==> src/rtl/serdes_pkg.sv <==
// Shared definitions for the 6-bit serial link: frame-state encoding and
// bit-counter sizing, used by both the transmitter and the receiver.
package serdes_pkg;

    typedef enum logic {
        S_IDLE  = 1'b0,
        S_SHIFT = 1'b1
    } serdes_state_t;

    // Counter must index bits 0..w-1; keep at least one bit for degenerate widths.
    function automatic int count_width(input int w);
        return (w > 1) ? $clog2(w) : 1;
    endfunction

endpackage

==> src/rtl/serial_to_parallel_6bit.sv <==
// Framed serial-to-parallel receiver: collects WIDTH bits after a start strobe
// and presents the word on a holding register with a valid/ack handshake.
module serial_to_parallel_6bit
    import serdes_pkg::*;
#(
    parameter int WIDTH     = 6,
    parameter bit MSB_FIRST = 1'b1
) (
    input  logic             clk,
    input  logic             rst,
    input  logic             start,
    input  logic             bit_valid,
    input  logic             serial_in,
    input  logic             ack,
    output logic [WIDTH-1:0] parallel_out,
    output logic             out_valid,
    output logic             busy,
    output logic             frame_err,
    output logic             overrun
);

    localparam int              CW   = count_width(WIDTH);
    localparam logic [CW-1:0]   LAST = CW'(WIDTH - 1);

    serdes_state_t   state, state_n;
    logic [CW-1:0]   count, count_n;
    logic [WIDTH-1:0] sreg, sreg_n, word;
    logic [WIDTH-1:0] pout_n;
    logic            valid_n, ferr_n, overrun_n;

    always_ff @(posedge clk) begin
        if (rst) begin
            state        <= S_IDLE;
            count        <= '0;
            sreg         <= '0;
            parallel_out <= '0;
            out_valid    <= 1'b0;
            frame_err    <= 1'b0;
            overrun      <= 1'b0;
        end else begin
            state        <= state_n;
            count        <= count_n;
            sreg         <= sreg_n;
            parallel_out <= pout_n;
            out_valid    <= valid_n;
            frame_err    <= ferr_n;
            overrun      <= overrun_n;
        end
    end

    assign busy = (state == S_SHIFT);

    always_comb begin
        if (MSB_FIRST) word = {sreg[WIDTH-2:0], serial_in};
        else           word = {serial_in, sreg[WIDTH-1:1]};
    end

    // Handshake: out_valid is a level that stays high, with parallel_out stable,
    // until a cycle where ack=1; a word completing in that same cycle replaces it.
    always_comb begin
        state_n   = state;
        count_n   = count;
        sreg_n    = sreg;
        pout_n    = parallel_out;
        valid_n   = out_valid;
        ferr_n    = 1'b0;
        overrun_n = overrun;

        if (ack && out_valid) valid_n = 1'b0;

        case (state)
            S_IDLE: begin
                if (start) begin
                    state_n = S_SHIFT;
                    count_n = '0;
                    sreg_n  = '0;
                end
            end
            S_SHIFT: begin
                if (start) begin
                    // Restart aborts the partial word but keeps receiving.
                    ferr_n  = 1'b1;
                    count_n = '0;
                    sreg_n  = '0;
                end else if (bit_valid) begin
                    sreg_n = word;
                    if (count == LAST) begin
                        state_n = S_IDLE;
                        count_n = '0;
                        if (!out_valid || ack) begin
                            pout_n  = word;
                            valid_n = 1'b1;
                        end else begin
                            overrun_n = 1'b1;
                        end
                    end else begin
                        count_n = count + 1'b1;
                    end
                end
            end
            default: state_n = S_IDLE;
        endcase
    end

endmodule

==> config.mk <==
export PLATFORM = asap7
export DESIGN_NAME = serial_to_parallel_6bit
export DESIGN_NICKNAME = d
export VERILOG_FILES = /design/src/rtl/serdes_pkg.sv /design/src/rtl/serial_to_parallel_6bit.sv
export SDC_FILE = /design/constraint.sdc
export NUM_CORES = 1
export LEC_CHECK = 0
export BUFFER_PORTS_ARGS = -buffer_cell BUFx3_ASAP7_75t_R
export CAP_MARGIN = 20
export CELL_PAD_IN_SITES_DETAIL_PLACEMENT = 0
export CELL_PAD_IN_SITES_GLOBAL_PLACEMENT = 1
export CORE_ASPECT_RATIO = 1.5
export CORE_MARGIN = 2.5
export CORE_UTILIZATION = 46
export CORNER = WC
export DETAILED_ROUTE_END_ITERATION = 7
export PLACE_DENSITY_LB_ADDON = 0.1
export SYNTH_ARGS = -nofsm -noshare
export SYNTH_HDL_FRONTEND = slang
export SYNTH_SLANG_ARGS = --single-unit
==> constraint.sdc <==
# times in ps, capacitances in fF
create_clock -name clk -period 610 [get_ports clk]
set_input_delay 0 -clock clk [delete_from_list [all_inputs] [get_ports clk]]
set_output_delay 0 -clock clk [all_outputs]
set_load 1 [all_outputs]
======== Word-level counts from Yosys, hierarchy flattened ========
Index checks and enable logic that the tools add are counted.
W data, S select, Z words.
storage, ports and cells
  flip-flop bits (word level) ............. 18
  bits of input ports ..................... 6
  output and inout port bits .............. 10
operators by class
  add/subtract/negate cells ............... 1
  equality and inequality tests ........... 3
  mux-type cells .......................... 20
  bitwise gates (word level) .............. 3
  reduce and logical (&&, ||, !) cells .... 7
operators with widths
  cell                   count
  $mux W5                3
  $mux W3                4
  $mux W1                10
  $pmux W5 S2            1
  $reduce_and A5 Y1      2
  $pmux W3 S2            1
  $add A3 B1 Y3 const B  1
  $eq A3 B3 Y1 const B   1
  $ne A3 B3 Y1 const B   1
  $not A1 Y1             3
  $ne A2 B2 Y1 const B   1
  $pmux W1 S2            1
  $reduce_and A2 Y1      1
  $reduce_or A2 Y1       1
  $logic_and A1 B1 Y1    1
  $logic_not A1 Y1       1
  $logic_or A1 B1 Y1     1

======== Depth between registers and ports, before layout ========
Gate-level depths: netlist of the first run.
  word-level depth ........................ 7
  depth in mapped cells ................... 7

======== Worst setup path before layout of the first run ========
No wires, ideal clock.
  kind .................................... flip-flop to flip-flop
  from .................................... register state (netlist: busy)
  to ...................................... register parallel_out[0]
  setup time .............................. 26.9 ps
  data arrival time ....................... 297.6 ps
  slack ................................... 285.6 ps
  cell stages (with the launch flop) ...... 8
  path buffers ............................ 3
  clock period less this slack ............ 324.4 ps
  cells stage by stage .................... DFFHQNx1 BUFx6f NOR2x2 AND4x1 BUFx6f AO21x1 OA211x2 BUFx6f
on the way
  cells in the longest elaborated chain, start to end .. 1
RTL lines
  element                      line                           source
  start, declared              serial_to_parallel_6bit.sv:25  serdes_state_t state, state_n;
  start signal, assigned       serial_to_parallel_6bit.sv:41  state <= state_n;
  $reduce_and A5 Y1 (no line)  n/a
  end signal, assigned         serial_to_parallel_6bit.sv:44  parallel_out <= pout_n;
  end, declared                serial_to_parallel_6bit.sv:15  output logic [WIDTH-1:0] parallel_out,
Every way passes these cells.
A chain may end at the register's enable or synchronous reset.

======== Worst setup path after layout of the first run ========
Ends and elaborated chain as after synthesis.

==> results.yml, run 1 <==
worst_setup_path:
  cp.required_ps: 658
  end_kind: "flop"
  r2r-start: "busy$_SDFF_PP0_"
  max_stage_delay_ps: 134
  critical-path-slowest-cell: "DFFHQNx1"
  critPathMaxFanout: 9
  reg2reg_depth: 4
  rr_endpoint: "parallel_out[0]$_SDFFE_PP0P_"
  path_cells: "NOR2x2 > AND4x1 > AO21x1 > OA211x2"
  crit_arrival_ps: 398
  start_kind: "flop"
  crit_type: "reg2reg"
  r2r_setup_slack_ps: 259
clocking:
  cts_root_buf: "BUFx2"
  clk_pin_slew_worst_paths_ps: 50
  tritoncts: "built"
  htreeDepth: 1
  postCtsHoldBufs: 7
  clock_latency_ps: 67
  cts-resized-gates: 0
  clock-sinks: 18
  numCtsBuffers: 3
  cts_max_path_buffers: 2
  post-cts-setup-buffers: 0
min_path:
  hold_path.class: "in2reg"
  holdPathStages: 4
  worstHoldStart: "rst"
  holdPathEnd: "count[1]$_SDFFE_PP0P_"
layout:
  layout.nets: 117
  instances_no_fill: 154
  drive_gt1_share_pct: 46.36
  diodes: 0
  syn_to_final_growth_pct: 15.38
outcome:
  outcome: "finished, final reports clean"
sta:
  slew_violations: 0
  worst_pin_slew_ps: 124.4
  fmax_mhz: 2851
  fin_crit_ps: 350.7
  fin_crit_sh_pct: 57.49
  setup_viol: 0
  hold_viol: 0
  setup_tns_ps: 0
  skew_ps: 5.428
  max_slew_margin_pct: 61.12
  rsz0062_at_grt: "false"
logic_synthesis:
  yosys_warnings: 1
  ys_ff_latch: 18
  ys_seq_area_share_pct: 42.25
  netlist_area_sq_um: 12.42
  avgSynthCellArea_sq_um: 0.1281
  synth_cells: 97
  synth_cell_type_count: 20
  syn_nets: 103
routing:
  antenna_left: 0
  wl_m2_um: 75
  wl_m4_um: 19
  dr_wl_m3_um: 98
  drtIter0Drc: 19
  drc: 0
  vias: 777
  routed_via_density: 5.045
  drt-pass1-iter-count: 2
  routed_wl_um: 207
  post_drt_wl_per_cell_um: 1.344
  top_layer: "M5"
power_and_ir_drop:
  powerDensity_nw_per_um2: 3325
  vdd_drop_max_mv: 1.611
  p_leak_nw: 193.4
floorplanning:
  die_w_um: 9.243
  rows: 22
  core_area_sq_um: 24.70
  io-pin-count: 16
  dieHeight_um: 11.37
  dieArea_sq_um: 105.0
  start_util_pct: 50.29
global_routing:
  grt_pass1_vias: 764
  grtUsageTotal_pct: 2.552
  grt_pass1_wl_um: 344
  overflow: 0
  grt_max_degree: 11
placed_design:
  gp_routability_congestion: 0.4905
  dp_hpwl_um: 166.2
  portBuffers: 15
  dp_cells: 142
run:
  drv_cap: 0
## synthesized netlist by cell type
| cell type | instances | share of area [%] |
|---|---|---|
| AND3x1 | 2 | 1.4 |
| INVx1 | 19 | 6.7 |
| OA21x2 | 3 | 2.5 |
| OR2x2 | 1 | 0.70 |
| INVx3 | 1 | 0.59 |
| AOI21x1 | 1 | 0.94 |
| DFFHQNx1 | 18 | 42 |
| XNOR2x2 | 1 | 1.3 |
| NOR2x2 | 1 | 1.2 |
| BUFx6f | 8 | 9.4 |
| BUFx2 | 6 | 3.5 |
| OR3x1 | 5 | 3.5 |
| OA211x2 | 13 | 12 |
| AO21x1 | 7 | 4.9 |
| NOR2x1 | 4 | 2.8 |
| AND4x1 | 2 | 1.6 |
| NAND2x2 | 1 | 1.2 |
| AND2x4 | 1 | 1.2 |
| AND2x2 | 2 | 1.4 |
| NAND2x1 | 1 | 0.70 |
## logic make-up (layout without fill, tap and decap cells)
group	Yosys count	in the layout	share of synthesized area [%]
XOR/XNOR	1	1	1.291
buffers and inverters	34	47	20.19
AO/OA/AOI/OAI	24	24	20.54
AND/OR/NAND/NOR	20	20	15.73
flip-flops	18	18	42.25
## state kept, by name, indices dropped and copies added, names as in the netlist
name,cells
busy,1
frame_err,1
out_valid,1
sreg,5
overrun,1
parallel_out,6
count,3
## placed cells by master, fill, tap and decap left out, drive strengths merged
| master | netlist | routed |
|---|---|---|
| NAND2 | 2 | 2 |
| NOR2 | 5 | 5 |
| OA21 | 3 | 3 |
| BUF | 14 | 27 |
| DFFHQN | 18 | 18 |
| INV | 20 | 20 |
| AND4 | 2 | 2 |
| AO21 | 7 | 7 |
| XNOR2 | 1 | 1 |
| AOI21 | 1 | 1 |
| OR2 | 1 | 1 |
| AND2 | 3 | 3 |
| OR3 | 5 | 5 |
| AND3 | 2 | 2 |
| OA211 | 13 | 13 |
## per-stage QoR
step | setup slack (ps) | total power [mW] | util (%) | instance area (sq um) | hold slack [ps]
6_report | 259.3 | 0.04765 | 58.03 | 14.33 | 8.969
5_1_grt | 243.8 | 0.04891 | 58.03 | 14.33 | 6.271
4_1_cts | 256.9 | 0.04767 | 57.73 | 14.26 | 1.290
3_5_place_dp | 264.2 | 0.03328 | 54.31 | 13.41 | 40.14
3_3_place_gp | 265.8 | 0.03328 | 54.31 | 13.41 | 40.47
2_1_floorplan | 285.6 | 0.03232 | - | 12.42 | 3.882
## final cells by class
cell class / count / area, sq um
Fill cell: 143 / 10.37
Sequential cell: 18 / 5.249
Multi-Input combinational cell: 45 / 4.666
Timing Repair Buffer: 23 / 1.895
Tap cell: 44 / 1.283
Inverter: 20 / 0.9040
Clock buffer: 4 / 0.3353
## worst max-delay path: cells and delay by family (launching register included)
kind	cells	cell delay (ps)
compound gates	2	82
flops	1	134
simple gates	2	114
## metal layers
metal | track usage, % | vias to the layer above
M2 | 4.632 | 406
M3 | 5.000 | 31
M4 | 1.253 | 10
M5 | 1.617 | 0
M6 | 0 | 0
M1 | - | 330
M7 | 0 | -
## worst max-delay path by stage
stage	endpoint	depth (start not counted)	from	slack, ps
finish	parallel_out[0]$_SDFFE_PP0P_	4	busy$_SDFF_PP0_	259
global route	parallel_out[1]$_SDFFE_PP0P_	4	busy$_SDFF_PP0_	244
CTS	parallel_out[0]$_SDFFE_PP0P_	4	busy$_SDFF_PP0_	257
detailed placement	parallel_out[3]$_SDFFE_PP0P_	4	busy$_SDFF_PP0_	264
global placement	parallel_out[3]$_SDFFE_PP0P_	4	busy$_SDFF_PP0_	266
floorplan	parallel_out[0]$_SDFFE_PP0P_	7	busy$_SDFF_PP0_	286
## where the power goes
part           switching [mW]  internal [mW]
logic                 0.00192        0.00234
clock network         0.00866        0.00628
registers            0.000457         0.0278
total                  0.0110         0.0364
No activity file was read; power rests on OpenSTA's default activity.
==> inputs of run 2 (changes only) <==
Settings changed: CORE_UTILIZATION 46 to 39.
Clock period 610 ps to 300 ps, I/O delays scaled along.
==> run 2 against run 1 <==
  * Routed wire length is 1.9% higher
  * Critical path depth is 1 higher
  * Power is 110% higher
  * Clock skew is 0.16 ps higher
  * Utilization is 5.8 points lower
  * Clock-buffer cell count stayed put
  * Final cell count is 9.7% higher
  * Critical endpoint is now parallel_out[3]$_SDFFE_PP0P_
==> results.yml, run 2 (synthesis results as in run 1) <==
min_path:
  hold_path.class: "in2reg"
placed_design:
  dp_cells: 153
  portBuffers: 15
  gp_routability_congestion: 0.4797
  dpl_worst_slack_ps: -3.067
  dp_hpwl_um: 172.2
routing:
  routed_via_density: 4.580
  drc: 0
  dr_wl_m3_um: 102
  routed_wl_um: 211
  antenna_left: 0
  drtIter0Drc: 16
  post_drt_wl_per_cell_um: 1.249
  wl_m2_um: 86
  drt-pass1-iter-count: 2
  vias: 774
  wl_m4_um: 15
floorplanning:
  io-pin-count: 16
  die_w_um: 9.608
  dieHeight_um: 11.91
  core_area_sq_um: 29.39
  dieArea_sq_um: 114.5
  start_util_pct: 42.26
  rows: 24
worst_setup_path:
  crit_arrival_ps: 343
  end_kind: "flop"
  r2r_setup_slack_ps: 4
  start_kind: "flop"
  crit_start: "count[2]$_SDFFE_PP0P_"
  rr_endpoint: "parallel_out[3]$_SDFFE_PP0P_"
  reg2reg_depth: 5
  crit_type: "reg2reg"
  r2r-start: "count[2]$_SDFFE_PP0P_"
  critPathMaxFanout: 9
  crit_end: "parallel_out[3]$_SDFFE_PP0P_"
  cp.required_ps: 347
clocking:
  cts_root_buf: "BUFx2"
  clock_latency_ps: 66
  cts_max_path_buffers: 2
  tritoncts: "built"
  numCtsBuffers: 3
  clock-sinks: 18
  htreeDepth: 1
  clk_pin_slew_worst_paths_ps: 49
sta:
  slew_violations: 0
  rsz0062_at_grt: "true"
  fmax_mhz: 3373
  fin_crit_ps: 296.5
  skew_ps: 5.586
  worst_pin_slew_ps: 89.31
  hold_viol: 0
  setup_tns_ps: 0
  max_slew_margin_pct: 72.09
  fin_crit_sh_pct: 98.82
  postLayoutSetupSlackWorst_ps: 3.541
  setup_viol: 0
global_routing:
  grt_max_degree: 11
  grtUsageTotal_pct: 2.406
  grt_pass1_vias: 762
  grt_pass1_wl_um: 343
  overflow: 0
layout:
  layout.nets: 128
  largest_register: "parallel_out"
  drive_gt1_share_pct: 51.24
  diodes: 0
  final_cell_mix: "INVx1, BUFx2, DFFHQNx1"
  syn_to_final_growth_pct: 23.59
  reg.largest.list: "parallel_out (6), sreg (5), count (3)"
  largest_reg_flops: 6
  finish.utilization_pct: 52.23
  instances_no_fill: 169
power_and_ir_drop:
  power_mw: 0.09786
  p_leak_nw: 214.9
  vdd_drop_max_mv: 1.859
  powerDensity_nw_per_um2: 6374
run:
  drv_cap: 0
outcome:
  outcome: "finished, final reports clean"
[run 2: metrics by stage]
step | instance area [sq um] | hold slack [ps]
final | 15.35 | 2.524
after global routing | 15.35 | 0.4884
after CTS | 15.06 | 0.5801
after detailed placement | 14.13 | 43.54
after global placement | 14.13 | 44.60
after floorplan | 12.42 | 3.882
[run 2: final cells by class]
cell class / count / area, sq um
clock buffer: 4 / 0.3353
fill: 172 / 14.04
timing repair buffer: 34 / 2.799
multi-input combinational: 45 / 4.666
sequential: 18 / 5.249
inverter: 20 / 0.9040
tap: 48 / 1.400
[run 2: power by group]
group	total (mW)	internal, mW	switching [mW]
sequential	0.0570	0.0565	0.000439
combinational	0.0108	0.00587	0.00477
clock	0.0300	0.0128	0.0173
total	0.0979	0.0752	0.0225
[run 2: timing repair]
action                     CTS  global route
resized for setup            1             0
setup endpoints to repair    5             9
hold endpoints to repair     7             0
setup buffers                1             4
pin swaps                    0             1
hold buffers                 7             0
[run 2: worst min-delay path by stage]
stage	startpoint	endpoint	slack (ps)	depth (start not counted)
4_1_cts	serial_in	parallel_out[0]$_SDFFE_PP0P_	0.6	3
3_5_place_dp	start	frame_err$_SDFF_PP0_	44	2
3_3_place_gp	start	frame_err$_SDFF_PP0_	45	2
2_1_floorplan	start	frame_err$_SDFF_PP0_	4	1
5_1_grt	serial_in	parallel_out[0]$_SDFFE_PP0P_	0.5	3
6_report	serial_in	parallel_out[0]$_SDFFE_PP0P_	3	3
[run 2: critical path, stage by stage, from the launching register on]
cell and delay (ps):
DFFHQNx1 94, NOR2x1 27, AND4x1 53, BUFx6f 34, AO21x1 29, OA211x2 38
[run 2: layer usage]
layer	up-vias	track usage, %	part of all wire (%)
M1	352	-	-
M2	389	4.817	41
M3	24	4.839	48
M4	9	1.091	7.1
M5	0	0.9025	3.3
M6	0	0	0
M7	-	0	0
==> inputs of run 3 (changes only) <==
Clock period 300 ps to 250 ps, I/O delays scaled along.
==> run 3 against run 2 <==
  * The flow now finishes with violations (setup timing)
  * Global-route usage decreased by 0.12 points
  * Sequential share of layout area decreased by 0.51 points
  * Die area unchanged
  * Combinational power increased by 26%
  * Power increased by 21%
  * Via count increased by 2.6%
  * Register-to-register slack got worse by 49 ps
  * Clock power increased by 20%
  * Critical path type unchanged
  * Largest cell class unchanged
==> results.yml, run 3 (synthesis results as in run 1) <==
clocking:
  numCtsBuffers: 3
  tritoncts: "built"
  htreeDepth: 1
  cts_root_buf: "BUFx2"
  cts_max_path_buffers: 2
  clk_pin_slew_worst_paths_ps: 49
  clock-sinks: 18
  clock_latency_ps: 67
sta:
  fmax_mhz: 3386
  worst_pin_slew_ps: 85.09
  setup_viol: 18
  rsz0062_at_grt: "true"
  fin_crit_sh_pct: 118.1
  fin_crit_ps: 295.3
  skew_ps: 5.413
  hold_viol: 0
  slew_violations: 0
  whs_ps: 10.11
  postLayoutSetupSlackWorst_ps: -45.31
  max_slew_margin_pct: 73.41
floorplanning:
  io-pin-count: 16
  dieArea_sq_um: 114.5
  start_util_pct: 42.26
  core_area_sq_um: 29.39
  dieHeight_um: 11.91
  die_w_um: 9.608
  rows: 24
layout:
  drive_gt1_share_pct: 51.24
  final.fill_count: 162
  syn_to_final_growth_pct: 25.47
  diodes: 0
  layout_commonest_cell: "INVx1"
  layout.nets: 128
  largest_register: "parallel_out"
  reg.largest.list: "parallel_out (6), sreg (5), count (3)"
  largest_reg_flops: 6
  final_cell_mix: "INVx1, DFFHQNx1, BUFx2"
placed_design:
  dpl_worst_slack_ps: -41.12
  gp_routability_congestion: 0.4872
  portBuffers: 15
  dp_hpwl_um: 170.8
worst_setup_path:
  end_kind: "flop"
  critPathMaxFanout: 9
  critical-path-slowest-cell: "DFFHQNx1"
  max_stage_delay_ps: 94
  cp.required_ps: 297
  crit_arrival_ps: 342
  path_cells: "NOR2x1 > AND4x1 > BUFx6f > AO21x1 > OA211x2"
  start_kind: "flop"
  crit_type: "reg2reg"
global_routing:
  grtUsageTotal_pct: 2.289
  grt_max_degree: 11
  grt_pass1_wl_um: 338
  grt_pass1_vias: 794
  overflow: 0
routing:
  drtIter0Drc: 23
  routed_wl_um: 207
  vias: 794
  antenna_left: 0
  drc: 0
  routed_via_density: 4.698
  post_drt_wl_per_cell_um: 1.225
  drt-pass1-iter-count: 3
power_and_ir_drop:
  vdd_drop_max_mv: 2.442
  p_leak_nw: 223.3
  powerDensity_nw_per_um2: 7582
outcome:
  outcome: "finished with violations"
  violations: "setup timing"
min_path:
  hold_path.class: "in2reg"
run:
  drv_cap: 0
## run 3: path summary, 6_finish.rpt
| kind | slack [ps] | to | cells past startpoint | startpoint |
|---|---|---|---|---|
| setup / recovery | -45 | parallel_out[5]$_SDFFE_PP0P_ | 5 | count[0]$_SDFFE_PP0P_ |
| hold / removal | 10 | count[1]$_SDFFE_PP0P_ | 4 | bit_valid |
| setup reg to reg | -45 | parallel_out[5]$_SDFFE_PP0P_ | 5 | count[0]$_SDFFE_PP0P_ |
| hold reg to reg | 114 | parallel_out[4]$_SDFFE_PP0P_ | 2 | sreg[3]$_SDFFE_PP0P_ |
## run 3: layer usage
layer / track usage (%) / vias up / wire, um
M7: 0 / - / 0
M6: 0 / 0 / 0
M5: 1.119 / 0 / 12
M4: 0.8724 / 12 / 13
M3: 4.677 / 27 / 104
M2: 4.415 / 403 / 76
M1: - / 352 / -
## run 3: area by class of cell
cell class                 instances  area [sq um]  area share (%)
tap                               48         1.400           8.980
sequential                        18         5.249           33.68
timing repair buffer              34         3.033           19.46
inverter                          20        0.9040           5.800
clock buffer                       4        0.3353           2.152
multi-input combinational         45         4.666           29.93
## run 3: per-stage QoR
stage	utilization [%]	cell area, sq um	setup TNS (ps)	power (mW)	cells
after floorplan	-	12.42	-579.5	0.07853	97
after global placement	48.86	14.36	-548.0	0.08218	156
after detailed placement	48.86	14.36	-550.3	0.08215	156
after CTS	52.28	15.37	-579.1	0.1183	166
after global routing	53.03	15.59	-762.5	0.1213	169
final	53.03	15.59	-604.7	0.1182	169
## run 3: what timing repair did
item | 4_1_cts | 5_1_grt
hold endpoints to repair | 7 | 1
pin swaps | 2 | 2
hold buffers | 5 | 1
endpoints found under the setup margin | 18 | 18
gates resized for setup | 7 | 0
setup buffers | 1 | 2
## run 3: where the power goes
group	switching, mW	leakage (nW)	internal, mW
clock	0.0208	4.71	0.0153
sequential	0.000532	46.1	0.0678
combinational	0.00581	172	0.00765
total	0.0272	223	0.0908
## run 3: worst max-delay path: cells and delay by family (launching register included)
kind	cells	cell delay, ps
and+or+nand+nor	2	80
DFF	1	94
AOI/OAI and AO/OA	2	66
buffers and inverters	1	34
